This run uses the ASAP7 PDK with modified .lib files. The gates' delay, capacitance and power values were changed, so the results differ from those of the original ASAP7. The other PDK files (.lef, .gds, wire RC) are unchanged.

**src/rtl/mem_arb_pkg.sv**
```systemverilog
// rtl/mem_arb_pkg.sv - shared types and constants for the two-port memory arbiter
//
// Contents:
//   state_t    arbiter FSM states (IDLE, ISSUE, WAIT, RESP)
//   PORT_I/D   grant identifiers for the instruction and data ports
//   MEM_READ/WRITE  encoding of mem_read_or_write
package mem_arb_pkg;

    typedef enum logic [1:0] {
        IDLE  = 2'd0,
        ISSUE = 2'd1,
        WAIT  = 2'd2,
        RESP  = 2'd3
    } state_t;

    localparam logic PORT_I = 1'b0;
    localparam logic PORT_D = 1'b1;

    localparam logic MEM_READ  = 1'b1;
    localparam logic MEM_WRITE = 1'b0;

endpackage

```
**src/rtl/mem_arb_watchdog.sv**
```systemverilog
// rtl/mem_arb_watchdog.sv - WAIT-state cycle counter that flags a stuck memory transaction
//
// Ports:
//   clk      in   clock
//   rst      in   synchronous active-high reset
//   enable   in   high while the arbiter sits in WAIT; low clears the count
//   expired  out  high in the WAIT cycle whose index is TIMEOUT-1
module mem_arb_watchdog #(
    parameter int TIMEOUT = 4096
) (
    input  logic clk,
    input  logic rst,
    input  logic enable,
    output logic expired
);

    localparam int CNT_W = (TIMEOUT > 2) ? $clog2(TIMEOUT) : 1;
    localparam logic [CNT_W-1:0] LIMIT = CNT_W'(TIMEOUT - 1);

    logic [CNT_W-1:0] count;

    // The first WAIT cycle sees count 0; the count saturates at LIMIT so it
    // can never wrap even if the FSM were held in WAIT past expiry.
    always_ff @(posedge clk) begin
        if (rst || !enable) begin
            count <= '0;
        end else if (count != LIMIT) begin
            count <= count + 1'b1;
        end
    end

    assign expired = enable && (count == LIMIT);

endmodule

```
**src/rtl/mem_arbiter.sv**
```systemverilog
// rtl/mem_arbiter.sv - round-robin arbiter sharing one memory port between instruction and data requesters
//
// Ports:
//   clk, rst                 clock, synchronous active-high reset
//   i_req/i_addr             instruction read request (level, held until i_ack)
//   i_ack/i_rdata            instruction completion pulse and read data
//   d_req/d_we/d_addr/d_wdata  data request (level, held until d_ack)
//   d_ack/d_rdata            data completion pulse and read data
//   mem_addr/mem_write_data/mem_read_or_write  registered command to memory
//   mem_sig                  one-cycle launch strobe
//   mem_read_data/mem_finish memory completion and read data
//   busy                     high whenever the FSM is not in IDLE
//   grant_id                 owner of the current/last transaction
//   timeout_err              sticky watchdog-abort flag
module mem_arbiter
    import mem_arb_pkg::*;
#(
    parameter int ADDR_W  = 27,
    parameter int DATA_W  = 32,
    parameter int TIMEOUT = 4096
) (
    input  logic              clk,
    input  logic              rst,

    input  logic              i_req,
    input  logic [ADDR_W-1:0] i_addr,
    output logic              i_ack,
    output logic [DATA_W-1:0] i_rdata,

    input  logic              d_req,
    input  logic              d_we,
    input  logic [ADDR_W-1:0] d_addr,
    input  logic [DATA_W-1:0] d_wdata,
    output logic              d_ack,
    output logic [DATA_W-1:0] d_rdata,

    output logic [ADDR_W-1:0] mem_addr,
    output logic [DATA_W-1:0] mem_write_data,
    output logic              mem_read_or_write,
    output logic              mem_sig,
    input  logic [DATA_W-1:0] mem_read_data,
    input  logic              mem_finish,

    output logic              busy,
    output logic              grant_id,
    output logic              timeout_err
);

    state_t state;
    state_t state_next;

    logic   winner;
    logic   any_req;
    logic   wd_expired;

    assign any_req = i_req || d_req;

    // grant_id doubles as the round-robin pointer: it always names the port
    // granted last, and it resets to PORT_I so the data port wins the first tie.
    always_comb begin
        winner = PORT_I;
        if (i_req && d_req) begin
            winner = (grant_id == PORT_I) ? PORT_D : PORT_I;
        end else if (d_req) begin
            winner = PORT_D;
        end
    end

    mem_arb_watchdog #(
        .TIMEOUT (TIMEOUT)
    ) u_watchdog (
        .clk     (clk),
        .rst     (rst),
        .enable  (state == WAIT),
        .expired (wd_expired)
    );

    always_ff @(posedge clk) begin
        if (rst) begin
            state <= IDLE;
        end else begin
            state <= state_next;
        end
    end

    // Strobes are decoded from the state but masked by rst so that they are
    // quiet for the whole reset window, including the cycle before the state
    // register has been forced back to IDLE.
    always_comb begin
        state_next = state;
        mem_sig    = 1'b0;
        busy       = 1'b0;
        i_ack      = 1'b0;
        d_ack      = 1'b0;

        case (state)
            IDLE: begin
                if (any_req) begin
                    state_next = ISSUE;
                end
            end
            ISSUE: begin
                mem_sig    = !rst;
                busy       = !rst;
                state_next = WAIT;
            end
            WAIT: begin
                busy = !rst;
                if (mem_finish || wd_expired) begin
                    state_next = RESP;
                end
            end
            RESP: begin
                busy       = !rst;
                i_ack      = !rst && (grant_id == PORT_I);
                d_ack      = !rst && (grant_id == PORT_D);
                state_next = IDLE;
            end
            default: begin
                state_next = IDLE;
            end
        endcase
    end

    // Command registers change only on a grant, so they stay stable through
    // ISSUE, WAIT and RESP and on into the following IDLE.
    always_ff @(posedge clk) begin
        if (rst) begin
            grant_id          <= PORT_I;
            mem_addr          <= '0;
            mem_write_data    <= '0;
            mem_read_or_write <= MEM_READ;
        end else if (state == IDLE && any_req) begin
            grant_id <= winner;
            if (winner == PORT_D) begin
                mem_addr          <= d_addr;
                mem_write_data    <= d_wdata;
                mem_read_or_write <= d_we ? MEM_WRITE : MEM_READ;
            end else begin
                mem_addr          <= i_addr;
                mem_write_data    <= '0;
                mem_read_or_write <= MEM_READ;
            end
        end
    end

    // Response capture. A finish in the expiry cycle wins over the abort, so
    // the abort path only fires when mem_finish is low. Writes load rdata too;
    // the requester simply ignores it.
    always_ff @(posedge clk) begin
        if (rst) begin
            i_rdata     <= '0;
            d_rdata     <= '0;
            timeout_err <= 1'b0;
        end else if (state == WAIT) begin
            if (mem_finish) begin
                if (grant_id == PORT_D) begin
                    d_rdata <= mem_read_data;
                end else begin
                    i_rdata <= mem_read_data;
                end
            end else if (wd_expired) begin
                timeout_err <= 1'b1;
                if (grant_id == PORT_D) begin
                    d_rdata <= '0;
                end else begin
                    i_rdata <= '0;
                end
            end
        end
    end

endmodule

```
**config.mk**
```make
export PLATFORM = asap7
export DESIGN_NAME = mem_arbiter
export DESIGN_NICKNAME = d
export VERILOG_FILES = /design/src/rtl/mem_arb_pkg.sv /design/src/rtl/mem_arb_watchdog.sv /design/src/rtl/mem_arbiter.sv
export SDC_FILE = /design/constraint.sdc
export NUM_CORES = 1
export LEC_CHECK = 0
export ABC_AREA = 1
export BUFFER_PORTS_ARGS = -buffer_cell BUFx4_ASAP7_75t_R
export CAP_MARGIN = 20
export CORE_UTILIZATION = 30
export CORNER = TC
export CTS_BUF_LIST = BUFx4_ASAP7_75t_R
export CTS_CLUSTER_DIAMETER = 5
export DETAILED_ROUTE_END_ITERATION = 6
export SLEW_MARGIN = 10
export SYNTH_ARGS = -nofsm -noshare
export SYNTH_HDL_FRONTEND = slang
export SYNTH_SLANG_ARGS = --single-unit
export TC_NLDM_LIB_FILES = /design/modified/asap7sc7p5t_AO_RVT_TT_nldm_211120.lib /design/modified/asap7sc7p5t_INVBUF_RVT_TT_nldm_220122.lib /design/modified/asap7sc7p5t_OA_RVT_TT_nldm_211120.lib /design/modified/asap7sc7p5t_SIMPLE_RVT_TT_nldm_211120.lib /design/modified/asap7sc7p5t_SEQ_RVT_TT_nldm_220123.lib
```
**constraint.sdc**
```tcl
# times in ps, capacitances in fF
create_clock -name clk -period 130 [get_ports clk]
set_input_delay 13 -clock clk [delete_from_list [all_inputs] [get_ports clk]]
set_output_delay 13 -clock clk [all_outputs]
set_load 2 [all_outputs]
```
**asap7_excerpts/config.mk**
```make
# Some lines of asap7/config.mk
# A value set with ?= is a default, which the design's own settings replace.
export DONT_USE_CELLS          = *x1p*_ASAP7* *xp*_ASAP7*
export DONT_USE_CELLS          += SDF* ICG*
export IO_PLACER_H             ?= M4
export IO_PLACER_V             ?= M5
export MIN_ROUTING_LAYER       ?= M2
export MIN_CLK_ROUTING_LAYER   ?= M4
export MAX_ROUTING_LAYER       ?= M7
```
**asap7_excerpts/tech.lef**
```lef
# Some lines of asap7/lef/asap7_tech_1x_201209.lef
LAYER M2
  TYPE ROUTING ;
  DIRECTION HORIZONTAL ;
  WIDTH 0.018 ;
  PITCH 0.045 0.036 ;
END M2
LAYER M3
  TYPE ROUTING ;
  DIRECTION VERTICAL ;
  PITCH 0.036 ;
  WIDTH 0.018 ;
END M3
LAYER M4
  TYPE ROUTING ;
  DIRECTION HORIZONTAL ;
  PITCH 0.048 ;
  WIDTH 0.024 ;
END M4
LAYER M5
  TYPE ROUTING ;
  DIRECTION VERTICAL ;
  PITCH 0.048 ;
  WIDTH 0.024 ;
END M5
LAYER M6
  TYPE ROUTING ;
  DIRECTION HORIZONTAL ;
  PITCH 0.064 ;
  WIDTH 0.032 ;
END M6
LAYER M7
  TYPE ROUTING ;
  DIRECTION VERTICAL ;
  PITCH 0.064 ;
  WIDTH 0.032 ;
  TYPE ROUTING ;
  DIRECTION VERTICAL ;
END M7
# Some lines of asap7/lef/asap7sc7p5t_28_R_1x_220121a.lef
SITE asap7sc7p5t
  CLASS CORE ;
  SIZE 0.054 BY 0.270 ;
END asap7sc7p5t
```
**asap7_excerpts/setRC.tcl**
```tcl
# Some lines of asap7/setRC.tcl
# kohm/um and fF/um, for estimates until the routed wires are extracted.
set_layer_rc -layer M2 -resistance 4.62311E-02 -capacitance 1.84542E-01
set_layer_rc -layer M3 -resistance 3.63251E-02 -capacitance 1.53955E-01
set_layer_rc -layer M4 -resistance 2.03083E-02 -capacitance 1.89434E-01
set_layer_rc -layer M5 -resistance 1.93005E-02 -capacitance 1.71593E-01
set_layer_rc -layer M6 -resistance 1.18619E-02 -capacitance 1.76146E-01
set_layer_rc -layer M7 -resistance 1.25311E-02 -capacitance 1.47030E-01
set_wire_rc -signal -resistance 3.23151E-02 -capacitance 1.73323E-01
set_wire_rc -clock -resistance 5.13971E-02 -capacitance 1.44549E-01
```
**asap7_excerpts/modified/cells.lib**
```liberty
/* modified .lib (not the original values) */
/* An excerpt, not the whole library; the values are the modified ones that the flow read. Cells:
   for some kinds of gate, the type with the most total area after synthesis of run 1. Some cells of
   the worst setup path after synthesis of run 1 are included. Some of that path's arcs have their
   delay table, with only the index points near the path's slews and loads. The other tables are
   samples, cut to their first index points. Units and nominal conditions, the same in each file,
   are given once. Everything else is left out. */
/* /design/modified/asap7sc7p5t_AO_RVT_TT_nldm_211120.lib (modified) */
library (asap7sc7p5t_AO_RVT_TT_nldm_211120) {
  delay_model : table_lookup;
  capacitive_load_unit (1,ff);
  leakage_power_unit : "1pW";
  time_unit : "1ps";
  voltage_unit : "1V";
  nom_voltage : 0.7;
  lu_table_template (delay_template_7x7_x1) {
    variable_1 : input_net_transition;
    variable_2 : total_output_net_capacitance;
  }
  power_lut_template (power_template_7x7_x1) {
    variable_1 : input_transition_time;
    variable_2 : total_output_net_capacitance;
  }
  cell (AOI21x1_ASAP7_75t_R) {
    area : 0.11664;
    leakage_power () {
      value : 126.959;
    }
    pin (Y) {
      direction : output;
      function : "(!A1 * !B) + (!A2 * !B)";
      timing () {
        related_pin : "A2";
        timing_sense : negative_unate;
        timing_type : combinational;
        cell_rise (delay_template_7x7_x1) {
          index_1 ("10, 20");
          index_2 ("0.36, 0.72");
          values ( \
            "6.123, 6.97482", \
            "7.48146, 8.46978" \
          );
        }
      }
      internal_power () {
        related_pin : "B";
        when : "(!A1 * !A2)";
        rise_power (power_template_7x7_x1) {
          index_1 ("5, 10, 20");
          index_2 ("0.36, 0.72");
          values ( \
            "0.304388, 0.309125", \
            "0.297494, 0.303385", \
            "0.29718, 0.297107" \
          );
        }
      }
    }
    pin (A1) {
      direction : input;
      capacitance : 0.967892;
    }
    pin (A2) {
      direction : input;
      capacitance : 0.838061;
    }
    pin (B) {
      direction : input;
      capacitance : 0.986902;
    }
  }
}
/* /design/modified/asap7sc7p5t_INVBUF_RVT_TT_nldm_220122.lib (modified) */
library (asap7sc7p5t_INVBUF_RVT_TT_nldm_211120) {
  lu_table_template (delay_template_7x7_x1) {
    variable_1 : input_net_transition;
    variable_2 : total_output_net_capacitance;
  }
  power_lut_template (power_template_7x7_x1) {
    variable_1 : input_transition_time;
    variable_2 : total_output_net_capacitance;
  }
  cell (BUFx2_ASAP7_75t_R) {
    area : 0.0729;
    leakage_power () {
      value : 96.8625;
    }
    pin (Y) {
      direction : output;
      function : "A";
    }
    pin (A) {
      direction : input;
      capacitance : 0.373995;
    }
  }
  cell (BUFx6f_ASAP7_75t_R) {
    area : 0.1458;
    pin (Y) {
      direction : output;
      function : "A";
      timing () {
        related_pin : "A";
        timing_sense : positive_unate;
        timing_type : combinational;
        cell_rise (delay_template_7x7_x1) {
          index_1 ("10, 20, 40");
          index_2 ("5.76, 11.52, 23.04, 46.08");
          values ( \
            "10.9251, 13.3951, 18.0041, 27.0103", \
            "12.8367, 15.2964, 19.9013, 28.8583", \
            "15.7706, 18.2574, 22.8853, 31.8615" \
          );
        }
        cell_fall (delay_template_7x7_x1) {
          index_1 ("5, 10");
          index_2 ("2.88, 5.76");
          values ( \
            "9.19636, 10.5005", \
            "10.2578, 11.563" \
          );
        }
      }
    }
    pin (A) {
      direction : input;
      capacitance : 0.842009;
    }
  }
  cell (INVx1_ASAP7_75t_R) {
    area : 0.04374;
    leakage_power () {
      value : 64.9717;
    }
    pin (Y) {
      direction : output;
      function : "!A";
      timing () {
        related_pin : "A";
        timing_sense : negative_unate;
        timing_type : combinational;
        cell_rise (delay_template_7x7_x1) {
          index_1 ("5, 10, 20");
          index_2 ("0.72, 1.44");
          values ( \
            "6.90715, 9.84125", \
            "8.69936, 11.6159", \
            "11.5932, 15.2686" \
          );
        }
      }
      internal_power () {
        related_pin : "A";
        rise_power (power_template_7x7_x1) {
          index_1 ("5, 10, 20");
          index_2 ("0.72, 1.44");
          values ( \
            "0.155617, 0.159689", \
            "0.148783, 0.152625", \
            "0.146387, 0.148815" \
          );
        }
      }
    }
    pin (A) {
      direction : input;
      capacitance : 0.626127;
    }
  }
}
/* /design/modified/asap7sc7p5t_OA_RVT_TT_nldm_211120.lib (modified) */
library (asap7sc7p5t_OA_RVT_TT_nldm_211120) {
  lu_table_template (delay_template_7x7_x1) {
    variable_1 : input_net_transition;
    variable_2 : total_output_net_capacitance;
  }
  cell (OAI21x1_ASAP7_75t_R) {
    area : 0.11664;
    leakage_power () {
      value : 151.292;
    }
    pin (Y) {
      direction : output;
      function : "(!A1 * !A2) + (!B)";
      timing () {
        related_pin : "A2";
        timing_sense : negative_unate;
        timing_type : combinational;
        cell_fall (delay_template_7x7_x1) {
          index_1 ("5, 10, 20");
          index_2 ("0.72, 1.44");
          values ( \
            "6.27079, 7.92165", \
            "7.2288, 8.89374", \
            "8.78409, 10.6635" \
          );
        }
      }
    }
    pin (A1) {
      direction : input;
      capacitance : 0.800928;
    }
    pin (A2) {
      direction : input;
      capacitance : 0.685798;
    }
    pin (B) {
      direction : input;
      capacitance : 0.900497;
    }
  }
}
/* /design/modified/asap7sc7p5t_SIMPLE_RVT_TT_nldm_211120.lib (modified) */
library (asap7sc7p5t_SIMPLE_RVT_TT_nldm_211120) {
  lu_table_template (delay_template_7x7_x1) {
    variable_1 : input_net_transition;
    variable_2 : total_output_net_capacitance;
  }
  cell (AND3x1_ASAP7_75t_R) {
    area : 0.08748;
    pin (Y) {
      direction : output;
      function : "(A * B * C)";
      timing () {
        related_pin : "B";
        timing_sense : positive_unate;
        timing_type : combinational;
        cell_fall (delay_template_7x7_x1) {
          index_1 ("5, 10");
          index_2 ("0.72, 1.44");
          values ( \
            "7.98677, 9.45148", \
            "8.99806, 10.4689" \
          );
        }
      }
    }
    pin (A) {
      direction : input;
      capacitance : 0.495394;
    }
    pin (B) {
      direction : input;
      capacitance : 0.464533;
    }
    pin (C) {
      direction : input;
      capacitance : 0.463924;
    }
  }
  cell (AND4x1_ASAP7_75t_R) {
    area : 0.10206;
    leakage_power () {
      value : 116.081;
    }
    pin (Y) {
      direction : output;
      function : "(A * B * C * D)";
    }
    pin (A) {
      direction : input;
      capacitance : 0.499481;
    }
    pin (B) {
      direction : input;
      capacitance : 0.464118;
    }
    pin (C) {
      direction : input;
      capacitance : 0.461415;
    }
    pin (D) {
      direction : input;
      capacitance : 0.476934;
    }
  }
  cell (NAND2x1_ASAP7_75t_R) {
    area : 0.08748;
    leakage_power () {
      value : 110.395;
    }
    pin (Y) {
      direction : output;
      function : "(!A) + (!B)";
      timing () {
        related_pin : "A";
        timing_sense : negative_unate;
        timing_type : combinational;
        cell_rise (delay_template_7x7_x1) {
          index_1 ("5, 10");
          index_2 ("0.72, 1.44, 2.88");
          values ( \
            "8.40545, 10.8065, 15.4895", \
            "9.79493, 12.2747, 16.9421" \
          );
        }
      }
    }
    pin (A) {
      direction : input;
      capacitance : 0.901067;
    }
    pin (B) {
      direction : input;
      capacitance : 0.901201;
    }
  }
  cell (NOR2x1_ASAP7_75t_R) {
    area : 0.08748;
    leakage_power () {
      value : 114.067;
    }
    pin (Y) {
      direction : output;
      function : "(!A * !B)";
    }
    pin (A) {
      direction : input;
      capacitance : 0.981333;
    }
    pin (B) {
      direction : input;
      capacitance : 0.996836;
    }
  }
  cell (NOR2x2_ASAP7_75t_R) {
    area : 0.1458;
    pin (Y) {
      direction : output;
      function : "(!A * !B)";
      timing () {
        related_pin : "A";
        timing_sense : negative_unate;
        timing_type : combinational;
        cell_fall (delay_template_7x7_x1) {
          index_1 ("20, 40, 80");
          index_2 ("1.44, 2.88, 5.76");
          values ( \
            "8.42363, 10.1841, 13.1845", \
            "11.1929, 13.5844, 17.3562", \
            "15.0561, 18.1431, 23.3962" \
          );
        }
      }
    }
    pin (A) {
      direction : input;
      capacitance : 1.89217;
    }
    pin (B) {
      direction : input;
      capacitance : 2.00981;
    }
  }
  cell (OR2x2_ASAP7_75t_R) {
    area : 0.08748;
    leakage_power () {
      value : 189.234;
    }
    pin (Y) {
      direction : output;
      function : "(A) + (B)";
      timing () {
        related_pin : "A";
        timing_sense : positive_unate;
        timing_type : combinational;
        cell_rise (delay_template_7x7_x1) {
          index_1 ("5, 10, 20");
          index_2 ("1.44, 2.88, 5.76");
          values ( \
            "17.7556, 20.9932, 26.7849", \
            "19.4486, 22.7015, 28.4958", \
            "22.6801, 25.891, 31.683" \
          );
        }
      }
    }
    pin (A) {
      direction : input;
      capacitance : 0.344568;
    }
    pin (B) {
      direction : input;
      capacitance : 0.35412;
    }
  }
  cell (XNOR2x2_ASAP7_75t_R) {
    area : 0.16038;
    leakage_power () {
      value : 366.632;
    }
    pin (Y) {
      direction : output;
      function : "(A * B) + (!A * !B)";
      timing () {
        related_pin : "A";
        timing_sense : positive_unate;
        timing_type : combinational;
        when : "B";
        cell_rise (delay_template_7x7_x1) {
          index_1 ("5, 10, 20");
          index_2 ("1.44, 2.88");
          values ( \
            "20.5566, 24.0258", \
            "21.6404, 25.1092", \
            "23.7508, 27.2081" \
          );
        }
      }
    }
    pin (A) {
      direction : input;
      capacitance : 0.81703;
    }
    pin (B) {
      direction : input;
      capacitance : 0.789892;
    }
  }
}
/* /design/modified/asap7sc7p5t_SEQ_RVT_TT_nldm_220123.lib (modified) */
library (asap7sc7p5t_SEQ_RVT_TT_nldm_220123) {
  lu_table_template (delay_template_7x7) {
    variable_1 : input_net_transition;
    variable_2 : total_output_net_capacitance;
  }
  power_lut_template (passive_power_template_7x1) {
    variable_1 : input_transition_time;
  }
  cell (DFFHQNx1_ASAP7_75t_R) {
    area : 0.2916;
    leakage_power () {
      value : 213.655;
    }
    pin (QN) {
      direction : output;
      function : "IQN";
      timing () {
        related_pin : "CLK";
        timing_sense : non_unate;
        timing_type : rising_edge;
        cell_rise (delay_template_7x7) {
          index_1 ("5, 10");
          index_2 ("1.44, 2.88, 5.76");
          values ( \
            "35.1958, 40.5925, 49.6417", \
            "36.373, 41.7709, 50.8188" \
          );
        }
      }
    }
    pin (CLK) {
      direction : input;
      capacitance : 0.441504;
      internal_power () {
        when : "(!D * !QN)";
        fall_power (passive_power_template_7x1) {
          index_1 ("5, 10");
          values ( \
            "0.499238, 0.496252" \
          );
        }
      }
    }
    pin (D) {
      direction : input;
      capacitance : 0.519704;
    }
    ff (IQN,IQNN) {
      clocked_on : "CLK";
      next_state : "!D";
    }
  }
}
```
# results with the modified .lib
# Use of the excerpt's cells after synthesis of run 1
[synth_cells_by_type] cell_type="DFFHQNx1" n=140 total_area_um2=40.824
[synth_cells_by_type] cell_type="INVx1" n=230 total_area_um2=10.060
[synth_cells_by_type] cell_type="AOI21x1" n=68 total_area_um2=7.932
[synth_cells_by_type] cell_type="OAI21x1" n=67 total_area_um2=7.815
[synth_cells_by_type] cell_type="AND4x1" n=64 total_area_um2=6.532
[synth_cells_by_type] cell_type="BUFx2" n=53 total_area_um2=3.864
[synth_cells_by_type] cell_type="NAND2x1" n=30 total_area_um2=2.624
[synth_cells_by_type] cell_type="AND3x1" n=10 total_area_um2=0.875
[synth_cells_by_type] cell_type="NOR2x1" n=10 total_area_um2=0.875
[synth_cells_by_type] cell_type="XNOR2x2" n=2 total_area_um2=0.321
[synth_cells_by_type] cell_type="BUFx6f" n=2 total_area_um2=0.292
[synth_cells_by_type] cell_type="NOR2x2" n=2 total_area_um2=0.292
[synth_cells_by_type] cell_type="OR2x2" n=1 total_area_um2=0.087
[synth_cells_by_type] cell_type="other types (16)" n=170 total_area_um2=21.739
[synth_cells_by_type] cell_type="all cells" n=849 total_area_um2=104.130

# Worst setup path after synthesis of run 1, arc by arc
# OpenSTA, ideal clock, no wires.
[synth_launch] path_kind="reg-to-reg" launch_clock_arrival_ps=0.0
[synth_arcs] cell_type="DFFHQNx1" pins="CLK to QN" edge_in_out="rise to rise" input_transition_ps=0.0 fanout=3 load_fF=3.06 cell_delay_ps=40.0
[synth_arcs] cell_type="NOR2x2" pins="A to Y" edge_in_out="rise to fall" input_transition_ps=26.3 fanout=4 load_fF=2.52 cell_delay_ps=10.8
[synth_arcs] cell_type="AND2x2" pins="A to Y" edge_in_out="fall to fall" input_transition_ps=11.0 fanout=3 load_fF=1.35 cell_delay_ps=12.0
[synth_arcs] cell_type="AND3x1" pins="B to Y" edge_in_out="fall to fall" input_transition_ps=5.4 fanout=1 load_fF=0.84 cell_delay_ps=8.3
[synth_arcs] cell_type="BUFx6f" pins="A to Y" edge_in_out="fall to fall" input_transition_ps=5.0 fanout=9 load_fF=4.75 cell_delay_ps=10.0
[synth_arcs] cell_type="OAI21x1" pins="A2 to Y" edge_in_out="fall to rise" input_transition_ps=5.8 fanout=1 load_fF=0.84 cell_delay_ps=8.7
[synth_arcs] cell_type="BUFx6f" pins="A to Y" edge_in_out="rise to rise" input_transition_ps=11.9 fanout=10 load_fF=12.58 cell_delay_ps=14.2
[synth_arcs] cell_type="BUFx12f" pins="A to Y" edge_in_out="rise to rise" input_transition_ps=13.2 fanout=10 load_fF=6.86 cell_delay_ps=10.7
[synth_arcs] cell_type="OAI21x1" pins="A2 to Y" edge_in_out="rise to fall" input_transition_ps=6.0 fanout=1 load_fF=0.84 cell_delay_ps=6.7
[synth_arcs] cell_type="AOI21x1" pins="A2 to Y" edge_in_out="fall to rise" input_transition_ps=12.2 fanout=1 load_fF=0.52 cell_delay_ps=6.8
[synth_capture] arrival_time_ps=128.3 required_ps=117.4 setup_slack_ps=-10.9

# results with the modified .lib
==> results.txt, run 1 <==
Sw Ratio - 29.7%
Worst skew pair latency - 39 ps
Internal power - 2.12 mW
Synth area leader - DFFHQNx1
Die H - 20.6 um
Top FF cell, synth - DFFHQNx1
Total congestion overflow - 0
Max Slew Vio Count - 0
Comb pwr share - 31.5%
Post-Layout Cell Count - 1403
Hpwl dp - 1960 um
DR DRC count - 0
Max Cap Violations - 0
Final GP Congestion - 0.570
Setup Skew - 3.00 ps
Pwr/cell area - 19500 nW/um2
Power, Total - 3.01 mW
Least-Margin Pin Slew - 93.3 ps
Crit path time final - 144 ps
CP Capture Point - i_rdata[1]$_SDFFE_PP0P_
Vias per cell - 6.07
Synth unique cells - 29
#FFs+latches synth - 140
Final hold viol count - 0
Synth warnings - 1
Antenna-violating nets left - 0
Synthesized area per cell - 0.123 um2
Clock share of power - 27.4%
CP Capture Type - flip-flop
Final cycle utilization of the critical path - 111%
Count leader, synth - INVx1
Hold Crit Class - primary input to flip-flop
CTS tree - built
Post-Syn Instances - 849
Reg power frac - 41.1%
Setup crit start kind - flip-flop
# setup viols final - 94
R2r startpoint - u_watchdog.count[4]$_SDFFE_PP0P_
Setup slack after layout - -13.7 ps
# H-tree levels - 4
Critical path arrival - 173 ps
Most frequent cells after synthesis - 230 x INVx1, 140 x DFFHQNx1, 68 x AOI21x1
Worst r2r path cells - 9
Relative slew margins - 70.8%
Area of the mapped netlist - 104 um2
Dpl cells - 1227
Num CTS Buffers - 17
Clk root buf - BUFx4
Register area share after synthesis - 39.2%
Net Switching - 894 uW
Reg-to-reg setup timing slack - -14 ps
Static Leak - 148 nW
Critical path type - flip-flop to flip-flop
# rows - 68
Antenna fix cells - 0
Iter 0 DRT Violations - 116
Post-Syn Nets - 973
Vias in the first global route - 8251
Clock tree sinks - 140
DR pass1 iterations - 4
Area grow syn2layout - 48.2%
CP startpoint - u_watchdog.count[4]$_SDFFE_PP0P_
Place WS - -10.9 ps
I/O Buffers - 253
Max FO, Critical Path - 8
First-pass GRT wire length - 4230 um
Via Count - 8521
IO Count - 254
F_max - 6.96 GHz
Pin count of the biggest net entering global routing - 46
Total wire length - 2730 um
Fin nets - 1378
Clock transition at the registers of the reported paths - 16 ps
Drt wl/cell - 1.94 um
Longest Clk Path Bufs - 2
Initial core utilization - 30.5%
Failing checks - setup timing
Status - finished, violations left
Width of the die - 20.6 um
RSZ-0062 raised after global routing - true
Core ar. - 341 um2
Overall Global Routing Usage - 7.73%
Worst vdd ir - 6.00 mV
RR Endpoint - i_rdata[1]$_SDFFE_PP0P_
Worst EP required - 159 ps
Share of layout cells above drive strength 1 - 48.4%
Ranking of synthesized cells by area - DFFHQNx1 39%, INVx1 9.7%, AOI21x1 7.6%
Die Area - 426 um2
Post-synth top area share - 39.2%
Ys async rst share - 0%
[per-stage QoR]
step / cell area [um2] / hold WS (ps) / utilization [%] / setup TNS [ps]
2_1_floorplan: 104 / 20.5 / - / -626
3_3_place_gp: 136 / 33.9 / 40.0 / -407
3_5_place_dp: 136 / 34.0 / 40.0 / -478
4_1_cts: 151 / 0.235 / 44.3 / -528
5_1_grt: 154 / 0.133 / 45.2 / -1390
6_report: 154 / 2.82 / 45.2 / -754
[logic make-up (layout without fill, tap and decap cells)]
family | after synthesis | in the layout | synth area share (%)
AOI/OAI and AO/OA | 237 | 237 | 28.9
xor gates and xnor gates | 4 | 4 | 0.616
buffers and inverters | 310 | 728 | 16.8
DFF | 140 | 140 | 39.2
and+or+nand+nor | 158 | 158 | 14.5
[layer usage]
layer / track usage, % / vias up / wire length [um]
M7: 0 / - / 0
M6: 0 / 0 / 0
M3: 14.3 / 458 / 1240
M5: 2.43 / 0 / 111
M1: - / 3525 / -
M2: 16.8 / 4412 / 1070
M4: 4.55 / 126 / 309
[critical path, stage by stage, from the launching register on]
cell and delay (ps):
DFFHQNx1 44, NOR2x2 8, AND2x2 12, AND3x1 10
OAI21x1 12, BUFx6f 13, BUFx6f 10, BUFx12f 8
OAI21x1 7, AOI21x1 7
[sequential cells by signal (all words and copies together) (netlist names)]
| name | count |
|---|---|
| d_rdata | 32 |
| i_rdata | 32 |
| mem_write_data | 32 |
| mem_addr | 27 |
| u_watchdog.count | 12 |
| state | 2 |
| grant_id | 1 |
| mem_read_or_write | 1 |
| timeout_err | 1 |
[cell type report]
cell class / instances / area, um2
clock inverters: 14 / 1.17
clock buffers: 18 / 1.84
repair buffers: 464 / 49.5
multi-input cells: 399 / 46.7
flip-flops and latches: 140 / 40.8
well taps: 136 / 3.97
inverters: 232 / 10.4
fillers: 1653 / 187
[repair_timing]
action / in CTS / in global routing
hold buffers: 108 / 12
endpoints found under the hold margin: 125 / 12
setup buffers: 9 / 11
setup endpoints to repair: 90 / 137
pin swaps: 7 / 10
gates cloned: 3 / 2
gates resized for setup: 41 / 28
[power by group through the flow]
stage,clock network [mW],registers [mW],logic (mW)
2_1_floorplan,0,1.27,0.441
3_3_place_gp,0,1.27,0.785
3_5_place_dp,0,1.27,0.784
4_1_cts,0.845,1.24,0.909
5_1_grt,0.882,1.24,0.991
6_report,0.825,1.24,0.950
[layout by cell type, fill, tap and decap left out, types with 6 or more instances in the layout]
| cell | synthesis | routed |
|---|---|---|
| OA21x2 | 35 | 35 |
| BUFx2 | 53 | 120 |
| BUFx12f | 6 | 13 |
| AOI21x1 | 68 | 68 |
| BUFx6f | 2 | 81 |
| AND4x1 | 64 | 64 |
| AOI221x1 | 27 | 27 |
| NAND2x1 | 30 | 30 |
| AO22x2 | 0 | 21 |
| INVx5 | 0 | 6 |
| NOR2x1 | 10 | 7 |
| BUFx4 | 4 | 267 |
| AO22x1 | 33 | 12 |
| INVx1 | 230 | 226 |
| AND2x2 | 37 | 35 |
| AND3x1 | 10 | 8 |
| DFFHQNx1 | 140 | 140 |
| OAI21x1 | 67 | 67 |
[how the worst min path moves through the flow]
stage | from | to | slack, ps | cells past startpoint
after global routing | d_addr[20] | mem_addr[20]$_SDFFE_PP0P_ | 0.1 | 4
after global placement | d_we | mem_read_or_write$_SDFFE_PP1P_ | 34 | 3
final | d_addr[20] | mem_addr[20]$_SDFFE_PP0P_ | 3 | 4
after floorplan | d_addr[0] | mem_addr[0]$_SDFFE_PP0P_ | 20 | 2
after detailed placement | d_we | mem_read_or_write$_SDFFE_PP1P_ | 34 | 3
after CTS | d_addr[26] | mem_addr[26]$_SDFFE_PP0P_ | 0.2 | 4
Power figures use the tool's default switching activity.
==> run 2: changes to the inputs <==
Clock period 130 ps to 160 ps, I/O delays scaled along.
# results with the modified .lib
==> results.txt, run 2 (same netlist as run 1, synthesis figures left out) <==
Status - completed
Critical path arrival - 186 ps (+13 ps)
Overall Global Routing Usage - 7.53% (-0.20 points)
Clock tree sinks - 140 (unchanged)
Iter 0 DRT Violations - 105 (-9.5%)
CP Capture Type - flip-flop
R2r startpoint - state[0]$_SDFFE_PP0P_
Drt wl/cell - 1.99 um (+2.2%)
Width of the die - 20.6 um (unchanged)
Static Leak - 133 nW (-10%)
Hpwl dp - 1950 um (-0.67%)
Setup TNS - 0 ps (+754 ps)
Share of layout cells above drive strength 1 - 43.3% (-5.1 points)
Via Count - 8246 (-3.2%)
Setup Skew - 3.55 ps (+0.550 ps)
WL M4 - 321 um (+3.9%)
Worst r2r path cells - 8 (-1)
F_max - 6.48 GHz (-6.9%)
Worst skew pair latency - 39 ps (about the same)
Crit path time final - 154 ps (+10.6 ps)
Total wire length - 2660 um (-2.6%)
Max Slew Vio Count - 0 (unchanged)
Die Area - 426 um2 (unchanged)
Top flop regs - d_rdata x32, i_rdata x32, mem_write_data x32
Worst vdd ir - 4.64 mV (-23%)
RR Endpoint - mem_write_data[4]$_SDFFE_PP0P_
Hold Crit Class - primary input to flip-flop
Antenna-violating nets left - 0 (unchanged)
Place WS - 8.90 ps (+19.8 ps)
Clock transition at the registers of the reported paths - 16 ps (about the same)
Num CTS Buffers - 17 (unchanged)
M2 wire length - 1090 um (+2.1%)
Total congestion overflow - 0 (unchanged)
Hold Path Sink - mem_addr[0]$_SDFFE_PP0P_
IO Count - 254 (unchanged)
# setup viols final - 0 (-100%)
Final GP Congestion - 0.568 (-0.21%)
# fillers - 1662 (+0.54%)
# rows - 68 (unchanged)
Vias in the first global route - 7936 (-3.8%)
Vias per cell - 6.17 (+1.5%)
# H-tree levels - 4 (unchanged)
Final cycle utilization of the critical path - 96.4% (-14 points)
CTS tree - built
Max FO, Critical Path - 25 (+17)
Hold depth - 4 (unchanged)
Pin count of the biggest net entering global routing - 66 (+43%)
Final core utilization - 42.3% (-3.0 points)
Longest Clk Path Bufs - 2 (unchanged)
Clk root buf - BUFx4
Least-Margin Pin Slew - 175 ps (+81.2 ps)
First-pass GRT wire length - 4120 um (-2.6%)
Setup crit start kind - flip-flop
Pwr/cell area - 16200 nW/um2 (-17%)
Min-delay src - d_addr[0]
Initial core utilization - 30.5% (unchanged)
DR DRC count - 0 (unchanged)
Fin nets - 1312 (-4.8%)
DR pass1 iterations - 4 (unchanged)
Die H - 20.6 um (unchanged)
Final hold viol count - 0 (unchanged)
Setup slack after layout - 5.73 ps (+19.4 ps)
Commonest non-fill, non-tap cells in the layout - 271 x BUFx4, 228 x INVx1, 140 x DFFHQNx1
Max Cap Violations - 0 (unchanged)
Critical path type - flip-flop to flip-flop
Area grow syn2layout - 38.5%
Core ar. - 341 um2 (unchanged)
Reg-to-reg setup timing slack - 6 ps (+19 ps)
Antenna fix cells - 0 (unchanged)
Commonest non-fill, non-tap cell in the layout - BUFx4
Worst EP required - 192 ps (+33 ps)
Relative slew margins - 45.4% (-25 points)
I/O Buffers - 253 (unchanged)
M3 WL post-DR - 1150 um (-7.0%)
==> run 2: cell count changes in the layout (fill, tap and decap cells not counted), moves of 3 or more <==
cell,change
BUFx4,+4
BUFx6f,-34
NOR2x1,+3
BUFx2,-25
NOR2x2,-3
BUFx12f,-11
AO22x2,-21
AO22x1,+21
==> run 2: timing repair <==
| item | in CTS | in global routing |
|---|---|---|
| pin swaps | 0 | 2 |
| endpoints found under the setup margin | 2 | 7 |
| cloned | 0 | 1 |
| hold buffers | 92 | 3 |
| endpoints found under the hold margin | 110 | 4 |
| gates resized for setup | 3 | 5 |
| setup buffers | 1 | 4 |
==> run 2: report_power, final <==
group / leakage (nW) / internal, mW / switching (mW) / total [mW]
registers: 28.8 / 0.979 / 0.0267 / 1.01
clock network: 3.18 / 0.270 / 0.398 / 0.668
logic: 101 / 0.379 / 0.278 / 0.658
==> run 2: critical path, stage by stage, from the launching register on <==
cell and delay (ps):
DFFHQNx1 40, BUFx6f 12, AND2x4 10, INVx2 6, NOR2x1 13, INVx2 16, BUFx6f 15, AO22x1 17
AND2x2 10
==> run 2: worst max-delay path by stage <==
stage	from	endpoint	slack (ps)	cells past startpoint
floorplan	u_watchdog.count[4]$_SDFFE_PP0P_	d_rdata[10]$_SDFFE_PP0P_	19	9
global route	state[0]$_SDFFE_PP0P_	mem_write_data[4]$_SDFFE_PP0P_	-0.3	8
detailed placement	u_watchdog.count[0]$_SDFFE_PP0P_	d_rdata[18]$_SDFFE_PP0P_	9	7
CTS	grant_id$_SDFFE_PP0P_	i_ack	-1	4
global placement	state[0]$_SDFFE_PP0P_	mem_write_data[2]$_SDFFE_PP0P_	10	8
finish	state[0]$_SDFFE_PP0P_	mem_write_data[4]$_SDFFE_PP0P_	6	8
==> run 2: routing by layer <==
layer | GRT usage (%) | part of all wire, %
M3 | 13.4 | 43
M5 | 2.30 | 3.5
M7 | 0 | 0
M2 | 16.9 | 41
M4 | 4.57 | 12
M6 | 0 | 0
==> run 2: final cells by class <==
class                   instances  area (um2)  area share, %
multi-input cells             399        45.9           31.9
flip-flops and latches        140        40.8           28.3
repair buffers                398        40.2           27.9
inverters                     232        10.3           7.12
well taps                     136        3.97           2.75
clock buffers                  18        1.84           1.27
clock inverters                14        1.15          0.799
==> run 2: stage by stage <==
| step | power (mW) | cell area [um2] | hold WS, ps | instances |
|---|---|---|---|---|
| 2_1_floorplan | 1.39 | 104 | 23.5 | 849 |
| 3_3_place_gp | 1.64 | 133 | 29.5 | 1204 |
| 3_5_place_dp | 1.64 | 133 | 29.9 | 1204 |
| 4_1_cts | 2.34 | 143 | 0.0283 | 1329 |
| 5_1_grt | 2.41 | 144 | 0.780 | 1337 |
| 6_report | 2.33 | 144 | 4.07 | 1337 |
==> run 3: changes to the inputs <==
Clock period 160 ps to 180 ps, I/O delays scaled along.
# results with the modified .lib
==> results.txt, run 3 (same netlist as run 1, synthesis figures left out) <==
Status - finished, violations left
Multi-input logic area - 45.8 um2 (-0.25%)
Crit path time final - 182 ps
Worst EP required - 162 ps (-30 ps)
CTS tree - built
Fin nets - 1254 (-4.4%)
DR DRC count - 0 (unchanged)
Vias per cell - 6.18 (+0.15%)
Commonest non-fill, non-tap cell in the layout - BUFx4
Pwr/cell area - 14400 nW/um2 (-11%)
Critical path arrival - 164 ps (-22 ps)
Reg-to-reg setup timing slack - 22 ps (+17 ps)
Initial core utilization - 30.5% (unchanged)
Hold depth - 4 (unchanged)
IO Count - 254 (unchanged)
Fin area - 138 um2 (-4.6%)
# H-tree levels - 4 (unchanged)
Core ar. - 341 um2 (unchanged)
Failing checks - setup timing
F_max - 5.50 GHz
Via Count - 7888 (-4.3%)
Antenna-violating nets left - 0 (unchanged)
Setup crit start kind - flip-flop
Final GP Congestion - 0.555 (-2.3%)
Clock transition at the registers of the reported paths - 13 ps (-3 ps)
Drt wl/cell - 2.03 um (+2.1%)
Least-Margin Pin Slew - 99.2 ps (-75.4 ps)
# rows - 68 (unchanged)
Clk root buf - BUFx4
Die Area - 426 um2 (unchanged)
CP Capture Type - output pin
Static Leak - 125 nW (-6.2%)
I/O Buffers - 253 (unchanged)
Vias in the first global route - 7605 (-4.2%)
Longest Clk Path Bufs - 2 (unchanged)
Worst vdd ir - 4.26 mV (-8.2%)
Top flop regs - d_rdata x32, i_rdata x32, mem_write_data x32
Power, Total - 1.98 mW (-15%)
Critical path type - flip-flop to output pin
Width of the die - 20.6 um (unchanged)
Setup slack after layout - -1.67 ps (-7.40 ps)
Clock tree sinks - 140 (unchanged)
Max Cap Violations - 0 (unchanged)
RR Endpoint - d_rdata[29]$_SDFFE_PP0P_
Hpwl dp - 1870 um (-4.2%)
DR pass1 iterations - 2 (-2)
Max FO, Critical Path - 65 (+160%)
Setup Skew - 2.40 ps (-1.15 ps)
First-pass GRT wire length - 4020 um (-2.3%)
Total congestion overflow - 0 (unchanged)
FF/Latch Area - 40.8 um2 (unchanged)
Dpl cell area - 130 um2 (-2.4%)
Final hold viol count - 0 (unchanged)
R2r startpoint - u_watchdog.count[0]$_SDFFE_PP0P_
Max Slew Vio Count - 0 (unchanged)
Die H - 20.6 um (unchanged)
Overall Global Routing Usage - 7.44% (-0.090 points)
Antenna fix cells - 0 (unchanged)
Total wire length - 2590 um (-2.5%)
Iter 0 DRT Violations - 137 (+30%)
Share of layout cells above drive strength 1 - 40.1% (-3.2 points)
Min-delay src - mem_read_data[5]
# setup viols final - 1 (+1)
Area grow syn2layout - 32.1%
Pin count of the biggest net entering global routing - 66 (unchanged)
Worst skew pair latency - 38 ps (about the same)
Commonest non-fill, non-tap cells in the layout - 274 x BUFx4, 230 x INVx1, 140 x DFFHQNx1
# fillers - 1694 (+1.9%)
Hold Path Sink - d_rdata[5]$_SDFFE_PP0P_
Relative slew margins - 69.0% (+24 points)
Worst r2r path cells - 7 (-1)
Hold Crit Class - primary input to flip-flop
Final cycle utilization of the critical path - 101%
Num CTS Buffers - 17 (unchanged)
Hold_ws - 3.28 ps (-0.794 ps)
[run 3: final cells by class]
cell class                 count  share of cell area, %
clock buffer                  21                   1.56
clock inverter                 9                  0.435
inverter                     232                   7.42
multi-input combinational    399                   33.3
sequential                   140                   29.7
tap                          136                   2.88
timing repair buffer         340                   24.7
[run 3: power by group]
part	internal (mW)	switching (mW)
Combinational	0.288	0.235
Clock	0.248	0.313
Sequential	0.872	0.0243
[run 3: what timing repair did]
| item | in CTS | in global routing |
|---|---|---|
| hold endpoints to repair | 70 | 2 |
| gates resized for setup | 0 | 2 |
| hold buffers | 61 | 2 |
| setup buffers | 0 | 2 |
| endpoints found under the setup margin | 0 | 1 |
[run 3: worst max-delay path, cell delays in order, from the launching register on]
cell and delay (ps):
DFFHQNx1 42, BUFx10 17, AND3x1 22, BUFx4 14
[run 3: how the worst max path moves through the flow]
stage                                                 from                  endpoint  slack (ps)
after global placement    u_watchdog.count[0]$_SDFFE_PP0P_   d_rdata[4]$_SDFFE_PP0P_          23
after floorplan           u_watchdog.count[4]$_SDFFE_PP0P_  d_rdata[10]$_SDFFE_PP0P_          39
after CTS                            grant_id$_SDFFE_PP0P_                     i_ack           6
after global routing                 grant_id$_SDFFE_PP0P_                     i_ack          -8
final                                grant_id$_SDFFE_PP0P_                     i_ack          -2
after detailed placement  u_watchdog.count[0]$_SDFFE_PP0P_  d_rdata[16]$_SDFFE_PP0P_          20
[run 3: metrics by stage]
step	cells	setup TNS [ps]	util [%]	setup WS (ps)
finish	1277	-1.67	40.3	-1.67
CTS	1273	0	40.2	6.36
global route	1277	-8.40	40.3	-8.40
detailed placement	1182	0	38.1	20.3
floorplan	849	0	-	39.1
global placement	1182	0	38.1	22.6
[run 3: layer usage]
metal  part of all wire, %  wire length [um]  global-route usage [%]
M2                      41              1070                    16.8
M6                       0                 0                       0
M5                     4.2               108                    2.45
M3                      42              1090                    12.8
M4                      12               322                    4.79
M7                       0                 0                       0
